--- config.mk ---
export PLATFORM = ihp-sg13g2
export DESIGN_NAME = alu_exec
export DESIGN_NICKNAME = d
export VERILOG_FILES = /design/src/rtl/alu_pkg.sv /design/src/rtl/alu_mul_seq.sv /design/src/rtl/alu_exec.sv
export SDC_FILE = /design/constraint.sdc
export NUM_CORES = 1
export LEC_CHECK = 0
export ABC_AREA = 1
export BUFFER_PORTS_ARGS = -buffer_cell sg13g2_buf_2
export CAP_MARGIN = 30
export CORE_MARGIN = 25
export CORE_UTILIZATION = 40
export CTS_BUF_LIST = sg13g2_buf_4
export DETAILED_ROUTE_END_ITERATION = 8
export PLACE_DENSITY = 0.66
export SETUP_SLACK_MARGIN = 0.15
export SLEW_MARGIN = 30
export SYNTH_ARGS = -nofsm -noshare
export SYNTH_HDL_FRONTEND = slang
export SYNTH_HIERARCHICAL = 1
export SYNTH_SLANG_ARGS = --single-unit
--- constraint.sdc ---
create_clock -name clk -period 2.7 [get_ports clk]
set_input_delay 0.54 -clock clk [delete_from_list [all_inputs] [get_ports clk]]
set_output_delay 0.54 -clock clk [all_outputs]
set_load 0.05 [all_outputs]
--- src/rtl/alu_pkg.sv ---
// rtl/alu_pkg.sv - opcodes, flag bit indices and FSM states for the alu_exec stage
package alu_pkg;

  localparam logic [3:0] OP_ADD = 4'd0;
  localparam logic [3:0] OP_SUB = 4'd1;
  localparam logic [3:0] OP_AND = 4'd2;
  localparam logic [3:0] OP_OR  = 4'd3;
  localparam logic [3:0] OP_XOR = 4'd4;
  localparam logic [3:0] OP_NOT = 4'd5;
  localparam logic [3:0] OP_SHL = 4'd6;
  localparam logic [3:0] OP_SHR = 4'd7;
  localparam logic [3:0] OP_SAR = 4'd8;
  localparam logic [3:0] OP_CMP = 4'd9;
  localparam logic [3:0] OP_MOV = 4'd10;
  localparam logic [3:0] OP_MUL = 4'd11;

  localparam int FLG_N = 3;
  localparam int FLG_Z = 2;
  localparam int FLG_C = 1;
  localparam int FLG_V = 0;

  typedef enum logic {
    ST_IDLE    = 1'b0,
    ST_MUL_RUN = 1'b1
  } state_t;

endpackage

--- src/rtl/alu_mul_seq.sv ---
// rtl/alu_mul_seq.sv - unsigned shift-add multiplier, one multiplier bit per clock
// First partial product is taken on the start edge; done is high once all WIDTH bits are in.
module alu_mul_seq
  import alu_pkg::*;
#(
  parameter int WIDTH = 16
) (
  input  logic               clk,
  input  logic               rst,
  input  logic               start,
  input  logic [WIDTH-1:0]   a,
  input  logic [WIDTH-1:0]   b,
  output logic               done,
  output logic [2*WIDTH-1:0] product
);

  localparam int SHW = $clog2(WIDTH);

  logic [2*WIDTH-1:0] acc;
  logic [2*WIDTH-1:0] mcand;
  logic [WIDTH-1:0]   mplier;
  logic [SHW-1:0]     left;
  logic               active;

  assign done    = active && (left == '0);
  assign product = acc;

  always_ff @(posedge clk or negedge rst) begin
    if (!rst) begin
      acc    <= '0;
      mcand  <= '0;
      mplier <= '0;
      left   <= '0;
      active <= 1'b0;
    end else if (start) begin
      acc    <= b[0] ? {{WIDTH{1'b0}}, a} : '0;
      mcand  <= {{(WIDTH-1){1'b0}}, a, 1'b0};
      mplier <= b >> 1;
      left   <= SHW'(WIDTH-1);
      active <= 1'b1;
    end else if (active) begin
      if (left == '0) begin
        active <= 1'b0;
      end else begin
        if (mplier[0]) acc <= acc + mcand;
        mcand  <= mcand << 1;
        mplier <= mplier >> 1;
        left   <= left - 1'b1;
      end
    end
  end

endmodule

--- src/rtl/alu_exec.sv ---
// rtl/alu_exec.sv - ALU execute stage: registered result/flags and en_out pulse
// Define ALU_MUL_EN to add the iterative MUL opcode, the MUL_RUN state and busy.
module alu_exec
  import alu_pkg::*;
#(
  parameter int WIDTH = 16
) (
  input  logic             clk,
  input  logic             rst,
  input  logic             en_in,
  input  logic [WIDTH-1:0] alu_a,
  input  logic [WIDTH-1:0] alu_b,
  input  logic [3:0]       alu_op,
  output logic [WIDTH-1:0] alu_out,
  output logic [3:0]       flags,
  output logic             en_out,
  output logic             busy
);

  localparam int SHW = $clog2(WIDTH);
  localparam int MSB = WIDTH - 1;

  logic [WIDTH-1:0] res;
  logic             c_f;
  logic             v_f;
  logic [WIDTH:0]   sum;
  logic [WIDTH:0]   diff;
  logic [WIDTH:0]   shl_x;
  logic [WIDTH:0]   shr_x;
  logic [WIDTH:0]   sar_x;
  logic [SHW-1:0]   amt;
  logic             take_single;

  // Shifts run one bit wider so the last bit shifted out lands in the spare bit.
  always_comb begin
    amt   = alu_b[SHW-1:0];
    sum   = {1'b0, alu_a} + {1'b0, alu_b};
    diff  = {1'b0, alu_a} - {1'b0, alu_b};
    shl_x = {1'b0, alu_a} << amt;
    shr_x = {alu_a, 1'b0} >> amt;
    sar_x = $unsigned($signed({alu_a, 1'b0}) >>> amt);
    res   = alu_a;
    c_f   = 1'b0;
    v_f   = 1'b0;
    case (alu_op)
      OP_ADD: begin
        res = sum[WIDTH-1:0];
        c_f = sum[WIDTH];
        v_f = (alu_a[MSB] == alu_b[MSB]) && (sum[MSB] != alu_a[MSB]);
      end
      OP_SUB, OP_CMP: begin
        res = diff[WIDTH-1:0];
        c_f = diff[WIDTH];
        v_f = (alu_a[MSB] != alu_b[MSB]) && (diff[MSB] != alu_a[MSB]);
      end
      OP_AND: res = alu_a & alu_b;
      OP_OR:  res = alu_a | alu_b;
      OP_XOR: res = alu_a ^ alu_b;
      OP_NOT: res = ~alu_a;
      OP_SHL: begin
        res = shl_x[WIDTH-1:0];
        c_f = shl_x[WIDTH];
      end
      OP_SHR: begin
        res = shr_x[WIDTH:1];
        c_f = shr_x[0];
      end
      OP_SAR: begin
        res = sar_x[WIDTH:1];
        c_f = sar_x[0];
      end
      OP_MOV: res = alu_b;
      default: res = alu_a;
    endcase
  end

`ifdef ALU_MUL_EN
  localparam logic [SHW-1:0] LAST = SHW'(WIDTH-1);

  state_t             state;
  logic [SHW-1:0]     count;
  logic               mul_start;
  logic               mul_done;
  logic [2*WIDTH-1:0] product;

  assign take_single = en_in && (state == ST_IDLE) && (alu_op != OP_MUL);
  assign mul_start   = en_in && (state == ST_IDLE) && (alu_op == OP_MUL);
  assign busy        = (state == ST_MUL_RUN);

  alu_mul_seq #(.WIDTH(WIDTH)) u_mul (
    .clk     (clk),
    .rst     (rst),
    .start   (mul_start),
    .a       (alu_a),
    .b       (alu_b),
    .done    (mul_done),
    .product (product)
  );
`else
  assign take_single = en_in;
  assign busy        = 1'b0;
`endif

  always_ff @(posedge clk or negedge rst) begin
    if (!rst) begin
      alu_out <= '0;
      flags   <= '0;
      en_out  <= 1'b0;
`ifdef ALU_MUL_EN
      state   <= ST_IDLE;
      count   <= '0;
`endif
    end else begin
      en_out <= 1'b0;
      if (take_single) begin
        if (alu_op != OP_CMP) alu_out <= res;
        flags[FLG_N] <= res[MSB];
        flags[FLG_Z] <= (res == '0);
        flags[FLG_C] <= c_f;
        flags[FLG_V] <= v_f;
        en_out       <= 1'b1;
      end
`ifdef ALU_MUL_EN
      case (state)
        ST_IDLE: begin
          count <= '0;
          if (mul_start) state <= ST_MUL_RUN;
        end
        ST_MUL_RUN: begin
          count <= count + 1'b1;
          if (count == LAST) begin
            state <= ST_IDLE;
            count <= '0;
          end
          if (mul_done) begin
            alu_out      <= product[WIDTH-1:0];
            flags[FLG_N] <= product[MSB];
            flags[FLG_Z] <= (product[WIDTH-1:0] == '0);
            flags[FLG_C] <= |product[2*WIDTH-1:WIDTH];
            flags[FLG_V] <= 1'b0;
            en_out       <= 1'b1;
          end
        end
        default: state <= ST_IDLE;
      endcase
`endif
    end
  end

endmodule

### Word-level counts from Yosys, hierarchy flattened

Cells that the tools add are included.

* logic and storage cells: 37
* flip-flop bits (word level): 21
* output and inout bits: 22
* input bits: 39

* mux-type cells: 4
* reduce and logical (&&, ||, !) cells: 6
* shifts and indexed selects: 3
* bitwise gates (word level): 4
* equal/unequal tests: 15
* add/subtract/negate cells: 2

Operators by type and width (count)
* case mux 16 bit (10 select lines): 1
* adder 16 x 16 -> 17 bit: 1
* << shifter 16 x 4 -> 17 bit: 1
* right shift 17 x 4 -> 17 bit: 1
* >>> shifter 17 x 4 -> 17 bit: 1
* subtractor 16 x 16 -> 17 bit: 1
* AND 16 bit: 1
* == test 4 x 3 -> 1 bit, second input constant: 4
* logical NOT 16 bit: 1
* NOT 16 bit: 1
* bitwise OR 16 bit: 1
* XOR 16 bit: 1
* == test 4 bit, second input constant: 3
* == test 4 x 2 -> 1 bit, second input constant: 2
* case mux 1 bit (5 select lines): 1
* == test 4 x 1 -> 1 bit, second input constant: 1
* logical NOT 4 bit: 1
* inequality test 4 bit, second input constant: 1
* inequality test 1 bit: 3
* logical AND 1 bit: 2
* case mux 1 bit (2 select lines): 1
* AND reduction 2 bit: 1
* OR reduction 2 bit: 1
* == test 1 bit: 1
* 2-to-1 mux 1 bit: 1

### Longest topological paths before layout

* depth after elaboration: 4
* depth in mapped cells: 32
* mapped depth without buffers: 31

### Worst setup path after synthesis

No wires, ideal clock.

* path type: in2reg
* from: in alu_b[0]
* to: reg flags[2]
* path buffers: 2
* arrival: 2.246 ns
* setup time: 0.118 ns
* stages: 22
* path slack: 0.337 ns
* data required time: 2.582 ns
* cells stage by stage: buf_4 > buf_2 > o21ai_1 > nor2_1 > a21oi_1 > a21oi_1 > nand2b_1 > nand2b_1 > nor3_1 > nand3_1 > nor3_1 > nand2_1 > nor2_1 > nor2b_1 > nand2b_1 > nor3_1 > nand3_1 > nor2_1 > nor2b_1 > nor2b_2 > nand2_2 > nand2_2

* word-level cells in the longest chain between the ends: 3
* elaborated cells on any way between the ends: 10
* those cells by class: add/sub (2); shift (3); mux (1); bitwise (3); reduce/logical (1)

RTL lines
* from (decl): RTL line alu_exec.sv:12 `input logic [WIDTH-1:0] alu_b,`
* subtractor 16 x 16 -> 17 bit (tied with other cells): RTL line alu_exec.sv:38 `diff = {1'b0, alu_a} - {1'b0, alu_b};`
* case mux 16 bit (10 select lines) *: RTL line alu_exec.sv:45 `case (alu_op)`
* logical NOT 16 bit *: RTL line alu_exec.sv:118 `flags[FLG_Z] <= (res == '0);`
* to (signal, indexed assignment): RTL line alu_exec.sv:117 `flags[FLG_N] <= res[MSB];`
* to (signal, indexed assignment): RTL line alu_exec.sv:118
* to (signal, indexed assignment): RTL line alu_exec.sv:120 `flags[FLG_V] <= v_f;`
* to (decl): RTL line alu_exec.sv:15 `output logic [3:0] flags,`

Mark *: on every way between the ends. The rest lies on a longest branch, timed or not.
A chain may end at the register's enable or synchronous reset.

### Worst setup path in the final report

* from: in alu_op[3]
* to: reg alu_out[3]

* word-level cells in the longest chain between the ends: 3
* elaborated cells on any way between the ends: 15
* those cells by class: eq/ne (11); mux (1); reduce/logical (3)

RTL lines
* from (decl): RTL line alu_exec.sv:13 `input logic [3:0] alu_op,`
* == test 4 x 1 -> 1 bit or == test 4 bit (tied branches): RTL line alu_exec.sv:45
* OR reduction 2 bit: RTL line alu_exec.sv:45
* case mux 16 bit (10 select lines): RTL line alu_exec.sv:45
* to (signal assigned): RTL line alu_exec.sv:116 `if (alu_op != OP_CMP) alu_out <= res;`
* to (decl): RTL line alu_exec.sv:14 `output logic [WIDTH-1:0] alu_out,`

Several ways; a longest one is shown, not always the timed one.

==> flow_summary.ini <==
[status]
status = finished, final reports clean

[cells_and_area]
nNetsFinal = 1089
layout_commonest_cell = buf_1
fillerInstances = 1165
area_growth_pct = 33.0
final_cell_mix = 213 x buf_1, 150 x nand2_1, 93 x inv_1, 87 x nor2_1, 74 x buf_2
antenna_cells = 0
drive_gt1_share_pct = 17.4

[clock_tree]
insertion_delay_ns = 0.19
clk_path_buf_depth = 2
cts_buffers = 5
cts-root-buf = buf_4
cts_num_sinks = 21
cts_tree = done
h-tree-depth = 2
clk_pin_slew_worst_paths_ns = 0.04

[placed_design]
portBuffers = 59
dp_hpwl_um = 19500
place.gp.congestion = 0.604
place_ws_ns = -0.0916

[grt]
grt.total_usage_pct = 8.75
grt_max_degree = 9
grt_pass1_vias = 5778
grt.overflow.total = 0
grt_pass1_wl_um = 35600
antenna_found_initial = 0

[sta]
setup_viol = 0
hold_violations = 0
tns_ns = 0
clock.fmax_mhz = 376
fin_skew_ns = 0
rsz0062_at_grt = yes
drv_slew = 0
drv_fanout = 0
postLayoutSetupSlackWorst_ns = 0.0410
fin_crit_ns = 2.66
tightestPinTransition_ns = 0.397
relSlewSlack_pct = 84.2
period_share_pct = 98.5

[route]
drc = 0
routed_wl_um = 24200
vias = 6288
drt_iter0_drc = 485
ant_nets = 0
firstDrtPassIters = 5
wl_per_cell_um = 23.0
via_per_inst = 5.98

[critical_path]
arrival_ns = 2.73
critical_path.max_stage_delay_ns = 0.13
path_common_cell = buf_1
slowest_stage = nand3_1
endpoint_kind = register
cp_max_fo = 4
path_class = input port to register
cp.required_ns = 2.77
start_kind = input port

[yosys]
yosysUniqueCellTypes = 37
synthCells = 777
synth_area_leaders = nand2_1 17%, dfrbpq_1 14%, nor2_1 9.5%, o21ai_1 7.6%, a21oi_1 7.4%
syn_avg_cell_area_um2 = 9.68
yosys.area.top_type = nand2_1
syn-num-nets = 816
seq_area_frac_synth_pct = 13.7
synth_seq_cells = 21
syn_area_mm2 = 0.00752
ys.flop_type = dfrbpq_1
netlist.area_leader.share_pct = 16.8
synth_warnings = 3

[die]
die_y_um = 187
tap_cells = 0
start_util_pct = 41.7
rows = 35
core_mm2 = 0.0180
die-width_um = 187
top_level_ports = 61
die-area_mm2 = 0.0350

[hold_path]
hold_path_class = register to register

[power_and_ir_drop]
p_per_area_mw_per_mm2 = 131
p_leak_nw = 535
ir_drop_mv = 1.95

[flow_run]
maxCapViolCount = 0
[through the flow]
stage	hold WS, ns	instances	area (µm²)	total power [mW]	utilization, %
2_1_floorplan	0.416	777	7520	0.877	-
6_report	0.295	1051	10000	1.31	55.5
3_5_place_dp	0.285	969	9000	1.08	49.9
4_1_cts	0.299	1005	9330	1.25	51.8
5_1_grt	0.321	1051	10000	1.39	55.5
3_3_place_gp	0.281	969	9000	1.08	49.9
[cell type report]
class,count,area [µm²],area share [%]
tie cells,1,7.26,0.0725
inverters,100,577,5.77
multi-input cells,622,5760,57.6
repair buffers,299,2540,25.4
flip-flops and latches,21,1030,10.3
clock inverters,3,16.3,0.163
clock buffers,5,72.6,0.725
[logic make-up (layout without fill, tap and decap cells)]
| family | Yosys count | after routing | synth area share [%] |
|---|---|---|---|
| DFF | 21 | 21 | 13.7 |
| muxes | 13 | 13 | 3.14 |
| AOI/OAI and AO/OA | 169 | 169 | 22.5 |
| xor gates and xnor gates | 4 | 4 | 0.772 |
| buffers and inverters | 133 | 407 | 12.0 |
| and+or+nand+nor | 436 | 436 | 47.7 |
| other | 1 | 1 | 0.0965 |
[cells in the mapped netlist, types with 2 or more instances]
cell and n:
nand3b_1 4, inv_1 96, nand2_2 24, nor2b_1 14, inv_2 3, nand3_1 58, a22oi_1 20, a21oi_2 2
mux2_1 13, a21o_1 5, buf_2 8, nand2b_2 5, buf_8 3, dfrbpq_1 21, and2_1 4, nand2_1 174
nand2b_1 24, nor2b_2 2, a221oi_1 18, nand4_1 7, o21ai_1 63, buf_1 20, xnor2_1 3, nor2_1 98
nor2_2 3, nor3_1 14, a21oi_1 61
[layer usage]
layer / up-vias / wire length [µm] / share of wire [%] / GRT usage [%]
Metal2: 2838 / 11400 / 47 / 20.8
Metal3: 326 / 10800 / 45 / 14.4
Metal1: 3114 / - / - / -
Metal5: - / 64 / 0.26 / 0
Metal4: 10 / 2000 / 8.3 / 0.545
[state kept, by name, summed over array words and instances, names as in the netlist]
signal and count:
en_out 1, alu_out 16, flags 4
[worst max-delay path: cells and delay by family]
kind | cells | cell delay, ns
buffers and inverters | 20 | 1.36
AND/OR/NAND/NOR | 10 | 0.72
multiplexers | 1 | 0.11
[final timing paths]
check                           cells after the start                 endpoint  slack [ns]                    from
worst min-delay path                                2     flags[1]$_DFFE_PN0P_        0.30    flags[1]$_DFFE_PN0P_
worst max register to register                      1   alu_out[0]$_DFFE_PN0P_        2.24  alu_out[0]$_DFFE_PN0P_
max in group asynchronous                           2     flags[3]$_DFFE_PN0P_        1.83                     rst
worst min register to register                      2     flags[1]$_DFFE_PN0P_        0.30    flags[1]$_DFFE_PN0P_
worst max-delay path                               31   alu_out[3]$_DFFE_PN0P_        0.04               alu_op[3]
min in group asynchronous                           1  alu_out[11]$_DFFE_PN0P_        0.58                     rst
[power breakdown]
part           internal [mW]  total (mW)  switching, mW
registers              0.477       0.491         0.0148
logic                  0.260       0.674          0.415
clock network         0.0716       0.144         0.0723
total                  0.808        1.31          0.502
[what timing repair did]
action	4_1_cts	5_1_grt
setup buffers	28	46
endpoints found under the hold margin	0	0
cloned	0	0
pin swaps	6	40
hold buffers	0	0
setup endpoints to repair	1	9
gates resized for setup	8	69
No activity file was read; power rests on OpenSTA's default activity.
